**src/rtl/dll_tx_arbiter.sv**
```systemverilog
// rtl/dll_tx_arbiter.sv - PIPE TX arbiter: fixed-priority/WRR packet merge with DLLP starvation bound
`timescale 1ns/1ps

module dll_tx_arbiter #(
  parameter int DATA_WIDTH   = 256,
  parameter int NUM_SRC      = 3,
  parameter int WEIGHT_WIDTH = 4,
  parameter int STARVE_LG2   = 8
) (
  input  logic                            sclk,
  input  logic                            srst,
  input  logic                            mode_i,
  input  logic [NUM_SRC*WEIGHT_WIDTH-1:0] weight_i,
  input  logic [STARVE_LG2-1:0]           starve_limit_i,
  input  logic                            link_up_i,
  input  logic [NUM_SRC-1:0]              src_valid_i,
  input  logic [NUM_SRC*DATA_WIDTH-1:0]   src_data_i,
  input  logic [NUM_SRC-1:0]              src_last_i,
  output logic [NUM_SRC-1:0]              src_ready_o,
  output logic [NUM_SRC-1:0]              grant_o,
  output logic [DATA_WIDTH-1:0]           pipe_txdata_o,
  output logic                            pipe_txvalid_o,
  input  logic                            pipe_txready_i,
  output logic                            starve_event_o
);

  localparam int IW = $clog2(NUM_SRC);
  localparam logic [IW-1:0] LAST_IDX = IW'(NUM_SRC - 1);

  typedef enum logic {IDLE, BURST} state_t;

  state_t                  state_q, state_d;
  logic [IW-1:0]           owner_q, owner_d;
  logic [IW-1:0]           ptr_q, ptr_d;
  logic [WEIGHT_WIDTH-1:0] credit_q [NUM_SRC];
  logic [WEIGHT_WIDTH-1:0] credit_d [NUM_SRC];
  logic [STARVE_LG2-1:0]   starve_cnt_q;
  logic [DATA_WIDTH-1:0]   txdata_q;
  logic                    txvalid_q;

  logic                    slot_free;
  logic [NUM_SRC-1:0]      elig;
  logic                    starve_hit;
  logic                    fp_found, rr_found;
  int                      rr_idx;
  logic [IW-1:0]           rr_cand;
  logic [IW-1:0]           fp_win, rr_win, win;
  logic [WEIGHT_WIDTH-1:0] win_weight_raw, win_weight, win_credit;
  logic [NUM_SRC-1:0]      ready_c, grant_c;
  logic                    event_c;
  logic [IW-1:0]           sel;
  logic                    xfer;
  logic [DATA_WIDTH-1:0]   sel_data;

  // The output register can take a beat when empty or draining this cycle.
  assign slot_free = ~txvalid_q | pipe_txready_i;
  // TLP and replay sources stay masked until the link reaches DL_Active.
  assign elig = link_up_i ? src_valid_i : {{(NUM_SRC-1){1'b0}}, src_valid_i[0]};
  // DLLP source has waited long enough; it wins the next IDLE arbitration.
  assign starve_hit = (starve_limit_i != '0) && (starve_cnt_q >= starve_limit_i) && src_valid_i[0];

  // Candidate winners: lowest eligible index, and first eligible at or after ptr.
  always_comb begin
    fp_win   = '0;
    rr_win   = ptr_q;
    fp_found = 1'b0;
    rr_found = 1'b0;
    rr_idx   = 0;
    rr_cand  = '0;
    for (int i = 0; i < NUM_SRC; i++) begin
      if (!fp_found && elig[i]) begin
        fp_win   = IW'(i);
        fp_found = 1'b1;
      end
    end
    for (int k = 0; k < NUM_SRC; k++) begin
      rr_idx = int'(ptr_q) + k;
      if (rr_idx >= NUM_SRC) rr_idx = rr_idx - NUM_SRC;
      rr_cand = IW'(rr_idx);
      if (!rr_found && elig[rr_cand]) begin
        rr_win   = rr_cand;
        rr_found = 1'b1;
      end
    end
  end

  assign win            = starve_hit ? '0 : (mode_i ? rr_win : fp_win);
  assign win_weight_raw = weight_i[win*WEIGHT_WIDTH +: WEIGHT_WIDTH];
  assign win_weight     = (win_weight_raw == '0) ? WEIGHT_WIDTH'(1) : win_weight_raw;
  // A source entering its turn away from ptr starts with a full credit load.
  assign win_credit     = (win != ptr_q) ? win_weight : credit_q[win];

  // Packet-ownership FSM, ready/grant generation and WRR pointer/credit update.
  always_comb begin
    state_d  = state_q;
    owner_d  = owner_q;
    ptr_d    = ptr_q;
    credit_d = credit_q;
    ready_c  = '0;
    grant_c  = '0;
    event_c  = 1'b0;
    sel      = owner_q;
    xfer     = 1'b0;
    case (state_q)
      IDLE: begin
        if (slot_free && (|elig)) begin
          sel          = win;
          ready_c[win] = 1'b1;
          grant_c[win] = 1'b1;
          event_c      = starve_hit;
          xfer         = 1'b1;
          if (!src_last_i[win]) begin
            state_d = BURST;
            owner_d = win;
          end
          if (mode_i && !starve_hit) begin
            if (win_credit > WEIGHT_WIDTH'(1)) begin
              credit_d[win] = win_credit - 1'b1;
              ptr_d         = win;
            end else begin
              credit_d[win] = win_weight;
              ptr_d         = (win == LAST_IDX) ? '0 : win + 1'b1;
            end
          end
        end
      end
      BURST: begin
        grant_c[owner_q] = 1'b1;
        ready_c[owner_q] = slot_free;
        xfer             = slot_free & src_valid_i[owner_q];
        if (xfer && src_last_i[owner_q]) state_d = IDLE;
      end
      default: state_d = IDLE;
    endcase
  end

  assign sel_data = src_data_i[sel*DATA_WIDTH +: DATA_WIDTH];

  // State, owner and WRR bookkeeping registers.
  always_ff @(posedge sclk or posedge srst) begin
    if (srst) begin
      state_q <= IDLE;
      owner_q <= '0;
      ptr_q   <= '0;
      for (int i = 0; i < NUM_SRC; i++) credit_q[i] <= '0;
    end else begin
      state_q  <= state_d;
      owner_q  <= owner_d;
      ptr_q    <= ptr_d;
      credit_q <= credit_d;
    end
  end

  // Single PIPE output stage: load on transfer, clear when drained with nothing new.
  always_ff @(posedge sclk or posedge srst) begin
    if (srst) begin
      txdata_q  <= '0;
      txvalid_q <= 1'b0;
    end else if (xfer) begin
      txdata_q  <= sel_data;
      txvalid_q <= 1'b1;
    end else if (pipe_txready_i) begin
      txvalid_q <= 1'b0;
    end
  end

  // Saturating wait counter for the DLLP source; cleared whenever it owns the path.
  always_ff @(posedge sclk or posedge srst) begin
    if (srst) begin
      starve_cnt_q <= '0;
    end else if (grant_c[0]) begin
      starve_cnt_q <= '0;
    end else if (src_valid_i[0] && (starve_cnt_q != '1)) begin
      starve_cnt_q <= starve_cnt_q + 1'b1;
    end
  end

  // Nothing is offered to sources or PIPE while reset is held.
  assign src_ready_o    = srst ? '0 : ready_c;
  assign grant_o        = srst ? '0 : grant_c;
  assign starve_event_o = ~srst & event_c;
  assign pipe_txdata_o  = txdata_q;
  assign pipe_txvalid_o = txvalid_q;

endmodule

```
**config.mk**
```make
export PLATFORM = asap7
export DESIGN_NAME = dll_tx_arbiter
export DESIGN_NICKNAME = d
export VERILOG_FILES = /design/src/rtl/dll_tx_arbiter.sv
export SDC_FILE = /design/constraint.sdc
export NUM_CORES = 1
export LEC_CHECK = 0
export BUFFER_PORTS_ARGS = -buffer_cell BUFx2_ASAP7_75t_R
export CAP_MARGIN = 25
export CORE_AREA = 1 1 35.2 35.4
export CORNER = WC
export DETAILED_ROUTE_END_ITERATION = 10
export DIE_AREA = 0 0 36.2 36.4
export GPL_ROUTABILITY_DRIVEN = 1
export PLACE_DENSITY = 0.56
export SLEW_MARGIN = 40
export SYNTH_ARGS = -nofsm -noshare
export SYNTH_HDL_FRONTEND = slang
export SYNTH_SLANG_ARGS = --single-unit
```
**constraint.sdc**
```tcl
# times in ps, capacitances in fF
create_clock -name sclk -period 2250 [get_ports sclk]
set_input_delay 225 -clock sclk [delete_from_list [all_inputs] [get_ports sclk]]
set_output_delay 225 -clock sclk [all_outputs]
set_load 3 [all_outputs]
```
==> flow_summary.yaml, run 1 <==
setup_path:
  cp.required_ps: 2354
  crit_chain: "AOI211x1, OR2x2, AO221x1, NAND2x1, OR3x2, OA21x2, BUFx5, BUFx3, BUFx12, BUFx3, BUFx10, BUFx12, AND2x2, AO21x1, AO221x1, OA21x2"
  path_buf_inv: 6
  cpLargestDelayFamily: "buffers and inverters"
  cp_max_fo: 59
  critical-path-max-stage-delay_ps: 158
  worstPathArrival_ps: 1205
  slowest_stage: "DFFASRHQNx1"
  critPathKind: "flip-flop to flip-flop"
  end_kind: "flip-flop"
  start_kind: "flip-flop"
clock_tree:
  clk_path_buf_depth: 3
  cts-resized-gates: 0
  clk_latency_ps: 137
  cts_tree: "built"
  numCtsBuffers: 20
  htreeDepth: 1
  clkSinkCount: 282
  cts_hold_buffers: 0
  cts_setup_buffers: 0
  cts_root_buf: "BUFx8"
  path_clk_slew_ps: 23
logic_synthesis:
  syn_inst: 1992
  synth-seq-cells: 282
  netlist_top_cells_area: "DFFASRHQNx1, AO221x1, OA21x2"
  synth_top_area_frac: 0.3994
  yosys_warnings: 1
  seq_area_frac_synth: 0.3994
  synth_area_per_cell_um2: 0.1344
  netlist_area_um2: 267.7
  synth_most_common_cell: "AND2x2"
  netlist_top_cells_count: "AND2x2, DFFASRHQNx1, INVx1"
  synth_area_leader_cell: "DFFASRHQNx1"
  ys_types: 50
  ys.flop_type: "DFFASRHQNx1"
  async_reset_ff_frac: 1.000
die:
  rows: 127
  dieArea_um2: 1318
  core_area_um2: 1170
  die_w_um: 36.20
  ios: 1063
  start_util: 0.2287
  fp.dieH_um: 36.40
sta:
  skew_ps: 10.64
  post-route-min-period_ps: 1101
  slew_viol_final: 0
  tns_ps: 0
  relSlewSlack: 0.3743
  hold_violations: 0
  fmax_mhz: 908.1
  worst_pin_slew_ps: 200.2
  setup_viol: 0
  rsz0062_at_grt: "no"
  timing.final.crit_share: 0.4894
final_layout:
  syn2layout_area_growth_pct: 39.99
  fin_util: 0.3202
  layout-drive-gt1-share: 0.5499
  fillCellCount: 5697
  antenna_cells: 0
  nets: 4041
  ff_latch_area_um2: 106.9
  multi_input_area_um2: 134.7
detailed_routing:
  wl_um: 12450
  first_pass_iters: 6
  wl_m3_um: 4901
  via_count: 26831
  drtAntennaViolNets: 0
  viasPerCell: 7.509
  drc: 0
  route.m4.wl_um: 2386
  post_drt_wl_per_cell_um: 3.484
  wl_m2_um: 3898
  drt_iter0_drc: 926
placement:
  place.gp.congestion: 0.6333
  io_buffers: 1062
  post-dp-hpwl_um: 10160
grt:
  grt_pass1_vias: 23992
  grt_max_degree: 79
  grt_pass1_wl_um: 16790
  track_usage: 0.1079
  grt_overflow: 0
pwr:
  vdd_drop_max_mv: 0.3346
  leakagePower_nw: 5113
  p_total_uw: 224.6
  p_per_area_nw_per_um2: 599.6
run_status:
  status: "completed"
hold_path:
  hold_class: "flip-flop to flip-flop"
flow_run:
  cap_violations: 0
layout by cell type, fill, tap and decap left out, types with 5 or more instances in the layout:
cell type / count
BUFx2: 1065
AND2x2: 299
DFFASRHQNx1: 282
TIEHIx1: 282
INVx1: 269
AO21x1: 267
OA21x2: 267
AO221x1: 260
BUFx16f: 39
NAND2x1: 20
BUFx5: 18
NOR2x1: 10
AOI21x1: 10
OR3x1: 9
AND3x1: 9
AOI221x1: 9
OR2x2: 8
OAI21x1: 8
BUFx3: 8
OA211x2: 7
AOI211x1: 7
BUFx10: 7
BUFx6f: 7
AND4x1: 5
BUFx12f: 5
cells by family (layout without fill, tap and decap cells):
logic type / after synthesis / after routing / synth area share
and+or+nand+nor: 385 / 385 / 0.1296
AOI/OAI and AO/OA: 861 / 861 / 0.3696
xor gates and xnor gates: 6 / 6 / 0.003650
buffers and inverters: 456 / 1438 / 0.09712
other: 1 / 282 / 0.0001634
adders and majority gates: 1 / 1 / 0.0004902
DFF: 282 / 282 / 0.3994
worst reg2reg max path, stage delays in order (launching register included):
cell and delay [ps]:
DFFASRHQNx1 158, AOI211x1 50, OR2x2 48, AO221x1 75
NAND2x1 43, OR3x2 44, OA21x2 93, BUFx5 103
BUFx3 118, BUFx12 65, BUFx3 38, BUFx10 38
BUFx12 60, AND2x2 42, AO21x1 24, AO221x1 39
OA21x2 32
sequential cells by signal, summed over array words and instances, names as in the netlist:
| name | flops |
|---|---|
| owner_q | 2 |
| pipe_txvalid_o | 1 |
| pipe_txdata_o | 256 |
| ptr_q | 2 |
| state_q | 1 |
| credit_q | 12 |
| starve_cnt_q | 8 |
routing by layer:
layer	up-vias	track usage	share of wire
M1	9265	-	-
M2	14157	0.2172	0.31
M3	2684	0.1826	0.39
M4	681	0.07968	0.19
M5	32	0.05932	0.099
M6	12	0.002020	0.0022
M7	-	0	0
path summary, 6_finish.rpt:
path                                                  endpoint                     from  cells after the start  slack, ps
min in group asynchronous              credit_q[2]$_DFFE_PP0P_                     srst                      2        119
worst max register to register  pipe_txdata_o[203]$_DFFE_PP0P_     ptr_q[0]$_DFFE_PP0P_                     16       1149
worst min register to register         credit_q[8]$_DFFE_PP0P_  credit_q[8]$_DFFE_PP0P_                      1         99
worst min-delay path                   credit_q[8]$_DFFE_PP0P_  credit_q[8]$_DFFE_PP0P_                      1         99
max in group asynchronous       pipe_txdata_o[233]$_DFFE_PP0P_                     srst                      6       1740
worst max-delay path            pipe_txdata_o[203]$_DFFE_PP0P_     ptr_q[0]$_DFFE_PP0P_                     16       1149
layout make-up:
class	count	share of cell area
inverter	273	0.03210
clock inverter	9	0.003541
timing repair buffer	1130	0.2427
sequential	282	0.2853
clock buffer	26	0.01911
tie	282	0.03292
tap	318	0.02475
multi-input combinational	1253	0.3595
stage by stage:
step | instance area (um2) | setup WS [ps] | cells | hold slack (ps)
after CTS | 370.1 | 1143 | 3557 | 97.60
after detailed placement | 361.6 | 1056 | 3522 | 97.80
after global routing | 374.7 | 1115 | 3573 | 101.7
after floorplan | 280.0 | 651.8 | 2273 | 89.24
final | 374.7 | 1149 | 3573 | 99.48
after global placement | 355.9 | 1070 | 3500 | 94.93
report_power, final:
group / internal, mW / switching, mW
combinational: 0.0266 / 0.0203
clock: 0.0544 / 0.0476
sequential: 0.0679 / 0.00273
(Power assumes the default switching activity.)
==> run 2, diff against run 1 <==
--- a/config.mk
+++ b/config.mk
@@ -5,14 +5,15 @@
 export SDC_FILE = /design/constraint.sdc
 export NUM_CORES = 1
 export LEC_CHECK = 0
+export ABC_AREA = 1
 export BUFFER_PORTS_ARGS = -buffer_cell BUFx2_ASAP7_75t_R
 export CAP_MARGIN = 25
-export CORE_AREA = 1 1 35.2 35.4
+export CORE_AREA = 1 1 35.4 35.6
 export CORNER = WC
 export DETAILED_ROUTE_END_ITERATION = 10
-export DIE_AREA = 0 0 36.2 36.4
+export DIE_AREA = 0 0 36.4 36.6
 export GPL_ROUTABILITY_DRIVEN = 1
-export PLACE_DENSITY = 0.56
+export PLACE_DENSITY = 0.61
 export SLEW_MARGIN = 40
 export SYNTH_ARGS = -nofsm -noshare
 export SYNTH_HDL_FRONTEND = slang
==> constraint.sdc (replaced) <==
# times in ps, capacitances in fF
create_clock -name sclk -period 1010 [get_ports sclk]
set_input_delay 101 -clock sclk [delete_from_list [all_inputs] [get_ports sclk]]
set_output_delay 101 -clock sclk [all_outputs]
set_load 3 [all_outputs]
==> run 2 against run 1 <==
Critical path depth unchanged. Worst hold slack got worse by 82 ps. Wire length decreased by 0.26%. Sequential power increased to 7.1 times the previous value. Synthesized cell count increased by 31%. Total power increased to 10 times the previous value. Clock skew increased by 3.6 ps. Clock power increased by 130%. Fmax increased by 17%. Critical endpoint is now pipe_txdata_o[125]$_DFFE_PP0P_. Largest cell class unchanged.
==> flow_summary.yaml, run 2 <==
final_layout:
  fin_util: 0.3314
  multi_input_area_um2: 138.5
  ff_latch_area_um2: 106.9
  layout_commonest_cell: "BUFx2"
  fillCellCount: 5926
  largest_register_ffs: 256
  antenna_cells: 0
  nets: 4413
  layout-drive-gt1-share: 0.4181
  mostFrequentLayoutCells: "BUFx2, INVx1, OAI21x1, DFFASRHQNx1, TIEHIx1"
  syn2layout_area_growth_pct: 28.01
pwr:
  p_per_area_nw_per_um2: 5998
  p_total_mw: 2.341
  internal-power_mw: 1.279
  combPwrFrac: 0.685
  vdd_drop_max_mv: 1.761
  clkPwrFrac: 0.100
  seqPwrFrac: 0.215
  switching_share: 0.4523
  switching_power_mw: 1.059
  leakagePower_nw: 3650
detailed_routing:
  wl_m3_um: 5216
  drtAntennaViolNets: 0
  post_drt_wl_per_cell_um: 3.146
  viasPerCell: 7.396
  wl_m2_um: 3875
  drt_iter0_drc: 635
  wl_um: 12420
  route.m4.wl_um: 2188
  drc: 0
  via_count: 29184
  first_pass_iters: 4
sta:
  slew_viol_final: 0
  hold_violations: 0
  timing.final.crit_share: 0.9291
  skew_ps: 14.22
  tns_ps: 0
  hold-worst-slack_ps: 17.36
  setup_ws_ps: 71.59
  fmax_mhz: 1066
  relSlewSlack: 0.3823
  rsz0062_at_grt: "no"
  post-route-min-period_ps: 938.4
  worst_pin_slew_ps: 197.7
  setup_viol: 0
logic_synthesis:
  synth_area_per_cell_um2: 0.1167
  synth_top_area_frac: 0.3506
  yosys_warnings: 1
  ys_types: 34
  synth_area_leader_cell: "DFFASRHQNx1"
  synth-seq-cells: 282
  ys.flop_type: "DFFASRHQNx1"
  async_reset_ff_frac: 1.000
  netlist_top_cells_area: "DFFASRHQNx1, OAI21x1, BUFx2"
  seq_area_frac_synth: 0.3506
  netlist_top_cells_count: "INVx1, BUFx2, OAI21x1"
  netlist_area_um2: 304.9
  synth_most_common_cell: "INVx1"
  syn_inst: 2613
setup_path:
  cp.required_ps: 1109
  start_kind: "flip-flop"
  slowest_stage: "BUFx3"
  critical-path-max-stage-delay_ps: 109
  cpMostUsedCell: "NAND2x2"
  critPathKind: "flip-flop to flip-flop"
  path_buf_inv: 4
  end_kind: "flip-flop"
  cp_max_fo: 45
  crit_chain: "BUFx2, INVx11, NAND2x2, NOR2x2, NOR2x2, NAND2x2, NOR3x2, AOI21x1, OAI21x1, NAND2x2, NOR2x1, NOR2x1, BUFx6f, BUFx3, OA21x2, AO32x1"
  cpLargestDelayFamily: "simple AND/OR/NAND/NOR gates"
  worstPathArrival_ps: 1038
clock_tree:
  clk_path_buf_depth: 3
  numCtsBuffers: 20
  path_clk_slew_ps: 23
  htreeDepth: 1
  clkSinkCount: 282
  cts_tree: "built"
  clk_latency_ps: 137
  cts_root_buf: "BUFx8"
grt:
  grt_pass1_vias: 25837
  grt_max_degree: 101
  grt_overflow: 0
  grt_pass1_wl_um: 17200
  track_usage: 0.1064
placement:
  dp_slack_ps: 88.65
  place.gp.congestion: 0.6261
  io_buffers: 1062
  post-dp-hpwl_um: 10110
die:
  dieArea_um2: 1332
  ios: 1063
  start_util: 0.2589
  die_w_um: 36.40
  rows: 127
  fp.dieH_um: 36.60
  core_area_um2: 1178
flow_run:
  cap_violations: 0
run_status:
  status: "completed"
hold_path:
  hold_class: "primary input to asynchronous set/reset pin"
## run 2: cell types whose count changed after synthesis, sizes merged, moves of 10 or more
cell   before  now
AND2      302   16
AO21      267   25
AO221     263    1
AO32        0  256
AOI21      10   33
BUF       183  463
INV       273  564
NAND2      22   51
NAND3       1   11
NOR2       11   50
OAI21       8  297
OR3        12  259
## run 2: worst min-delay path, stage by stage
cell	delay, ps
BUFx2	24
BUFx2	41
INVx11	25
## run 2: layout make-up
class                      instances  area share
multi-input combinational       1303      0.3550
sequential                       282      0.2739
tie                              282     0.03160
clock buffer                      32     0.02006
clock inverter                     4    0.001606
timing repair buffer            1161      0.2297
tap                              318     0.02376
inverter                         564     0.06444
## run 2: routing by layer
layer	GRT usage	vias up	share of wire
M5	0.05494	14	0.091
M4	0.06646	697	0.18
M2	0.2192	15382	0.31
M7	0	-	0
M3	0.1895	2853	0.42
M6	0	0	0.00032
M1	-	10238	-
## run 2: kinds of logic (layout without fill, tap and decap cells)
logic type / Yosys count / after routing / synth area share
DFF: 282 / 282 / 0.3506
xor gates and xnor gates: 8 / 8 / 0.004256
buffers and inverters: 1027 / 1761 / 0.1951
AOI/OAI and AO/OA: 884 / 884 / 0.3238
other: 1 / 282 / 0.0001435
and+or+nand+nor: 411 / 411 / 0.1261
## run 2: final timing paths
| check | end | depth (start not counted) | startpoint | slack [ps] |
|---|---|---|---|---|
| setup reg to reg | pipe_txdata_o[125]$_DFFE_PP0P_ | 16 | ptr_q[0]$_DFFE_PP0P_ | 72 |
| min in group sclk | pipe_txdata_o[239]$_DFFE_PP0P_ | 4 | src_data_i[751] | 21 |
| hold / removal | pipe_txdata_o[111]$_DFFE_PP0P_ | 3 | srst | 17 |
| max in group asynchronous | pipe_txdata_o[235]$_DFFE_PP0P_ | 8 | srst | 658 |
| setup / recovery | pipe_txdata_o[125]$_DFFE_PP0P_ | 16 | ptr_q[0]$_DFFE_PP0P_ | 72 |
| hold reg to reg | pipe_txdata_o[173]$_DFFE_PP0P_ | 2 | pipe_txdata_o[173]$_DFFE_PP0P_ | 99 |
## run 2: metrics by stage
step,instance area (um2),cells
after CTS,386.7,3934
after floorplan,317.2,2894
after detailed placement,377.8,3894
after global placement,377.0,3890
after global routing,390.3,3946
final,390.3,3946
## run 2: timing repair
item / 4_1_cts / 5_1_grt
hold endpoints to repair: 29 / 0
gates resized for setup: 1 / 0
endpoints found under the setup margin: 1 / 1
setup buffers: 3 / 2
hold buffers: 1 / 0
pin swaps: 0 / 1
## run 2: power by group through the flow
stage | combinational [mW] | clock (mW) | sequential, mW
2_1_floorplan | 1.46 | 0 | 0.506
3_3_place_gp | 1.57 | 0 | 0.510
3_5_place_dp | 1.58 | 0 | 0.511
4_1_cts | 1.59 | 0.236 | 0.504
5_1_grt | 1.67 | 0.244 | 0.509
6_report | 1.60 | 0.234 | 0.503
==> run 3, diff against run 2 <==
--- a/config.mk
+++ b/config.mk
@@ -13,6 +13,7 @@
 export DETAILED_ROUTE_END_ITERATION = 10
 export DIE_AREA = 0 0 36.4 36.6
 export GPL_ROUTABILITY_DRIVEN = 1
+export MAX_ROUTING_LAYER = M5
 export PLACE_DENSITY = 0.61
 export SLEW_MARGIN = 40
 export SYNTH_ARGS = -nofsm -noshare
==> run 3 against run 2 <==
Design area fell by 0.24%. First-iteration DRC count rose by 2.4%. The run now ends with DRC unresolved. Via count fell by 0.29%. Register-to-register slack got worse by 4 ps. Global-route usage rose by 3.1 points.
==> flow_summary.yaml, run 3 (synthesis results as in run 2) <==
setup_path:
  end_kind: "primary output"
  cp_max_fo: 12
  critPathKind: "flip-flop to primary output"
  start_kind: "flip-flop"
  cp.required_ps: 909
  crit_chain: "BUFx5, XOR2x1, NOR2x1, INVx1, NAND2x1, NAND3x1, OAI21x1, AOI21x1, BUFx6f, NOR2x2, NAND2x1, OA21x2, NOR2x1, AND2x2, BUFx2"
  cpLargestDelayFamily: "simple AND/OR/NAND/NOR gates"
  path_buf_inv: 4
  worstPathArrival_ps: 867
  critical-path-max-stage-delay_ps: 108
  slowest_stage: "DFFASRHQNx1"
die:
  fp.dieH_um: 36.60
  ios: 1063
  start_util: 0.2589
  die_w_um: 36.40
  dieArea_um2: 1332
  rows: 127
  core_area_um2: 1178
sta:
  setup_ws_ps: 41.71
  timing.final.crit_share: 0.9587
  fmax_mhz: 1033
  hold_violations: 0
  skew_ps: 12.74
  worst_pin_slew_ps: 192.5
  tns_ps: 0
  relSlewSlack: 0.3983
  post-route-min-period_ps: 968.3
  hold-worst-slack_ps: 19.89
  slew_viol_final: 0
  rsz0062_at_grt: "no"
  setup_viol: 0
placement:
  dp_slack_ps: 83.22
  io_buffers: 1062
  post-dp-hpwl_um: 10030
  place.gp.congestion: 0.7272
final_layout:
  fin_util: 0.3306
  largest_register_ffs: 256
  nets: 4407
  antenna_cells: 0
  layout_commonest_cell: "BUFx2"
  layout-drive-gt1-share: 0.4172
  syn2layout_area_growth_pct: 27.71
  mostFrequentLayoutCells: "BUFx2, INVx1, OAI21x1, DFFASRHQNx1, TIEHIx1"
pwr:
  vdd_drop_max_mv: 1.994
  leakagePower_nw: 3639
  p_total_mw: 2.341
  p_per_area_nw_per_um2: 6013
detailed_routing:
  drt_iter0_drc: 650
  viasPerCell: 7.386
  via_count: 29100
  first_pass_iters: 9
  drtAntennaViolNets: 0
  wl_um: 12340
  post_drt_wl_per_cell_um: 3.131
  drc: 2
clock_tree:
  htreeDepth: 1
  clkSinkCount: 282
  numCtsBuffers: 20
  clk_latency_ps: 136
  cts_tree: "built"
  cts_root_buf: "BUFx8"
  path_clk_slew_ps: 24
  clk_path_buf_depth: 3
grt:
  track_usage: 0.1375
  grt_pass1_wl_um: 17100
  grt_pass1_vias: 25962
  grt_overflow: 0
  grt_max_degree: 97
run_status:
  violations: "DRC"
  status: "finished with violations"
flow_run:
  cap_violations: 0
hold_path:
  hold_class: "primary input to flip-flop"
run 3: changes by cell type in the layout (fill, tap and decap cells not counted), sizes merged:
cell,before,now
BUF,1193,1187
run 3: layer usage:
metal / vias to the layer above / global-route usage / wire (um)
M7: - / - / 0
M5: 0 / 0.05197 / 1101
M4: 749 / 0.05776 / 2078
M6: 0 / - / 0
M1: 10226 / - / -
M3: 2721 / 0.1897 / 5170
M2: 15404 / 0.2253 / 3986
run 3: per-stage QoR:
stage          std cells  area [um2]
6_report            3940       389.4
5_1_grt             3940       389.4
4_1_cts             3934       387.5
3_5_place_dp        3895       378.8
3_3_place_gp        3889       377.3
2_1_floorplan       2894       317.2
run 3: worst paths after layout:
| check | from | to | slack [ps] | cells after the start |
|---|---|---|---|---|
| worst min-delay path | src_data_i[755] | pipe_txdata_o[243]$_DFFE_PP0P_ | 20 | 4 |
| worst max-delay path | ptr_q[0]$_DFFE_PP0P_ | src_ready_o[0] | 42 | 15 |
| min in group asynchronous | srst | pipe_txdata_o[78]$_DFFE_PP0P_ | 35 | 3 |
| worst min register to register | pipe_txdata_o[150]$_DFFE_PP0P_ | pipe_txdata_o[150]$_DFFE_PP0P_ | 98 | 2 |
| worst max register to register | ptr_q[0]$_DFFE_PP0P_ | pipe_txdata_o[112]$_DFFE_PP0P_ | 67 | 18 |
| max in group asynchronous | srst | pipe_txdata_o[224]$_DFFE_PP0P_ | 594 | 7 |
run 3: repair_timing:
item	4_1_cts	5_1_grt
setup buffers	2	0
hold endpoints to repair	2	0
hold buffers	1	0
setup endpoints to repair	2	2
resized for setup	2	3
run 3: area by class of cell:
class | instances | area [um2]
timing repair buffer | 1155 | 88.82
sequential | 282 | 106.9
fill | 5889 | 788.3
multi-input combinational | 1303 | 138.5
inverter | 564 | 25.15
clock inverter | 4 | 0.6707
tie | 282 | 12.33
clock buffer | 32 | 7.669
tap | 318 | 9.273
run 3: worst register-to-register path, delay by kind of cell (launching register included):
kind | cells | stage delay [ps]
buffers and inverters | 6 | 310
AND/OR/NAND/NOR | 8 | 304
AO/OA/AOI/OAI | 4 | 177
flip-flops | 1 | 114
run 3: where the power goes:
group / internal, mW / switching [mW] / leakage [nW]
Sequential: 0.463 / 0.0396 / 663
Clock: 0.125 / 0.105 / 170
Combinational: 0.690 / 0.914 / 2810
Total: 1.28 / 1.06 / 3640
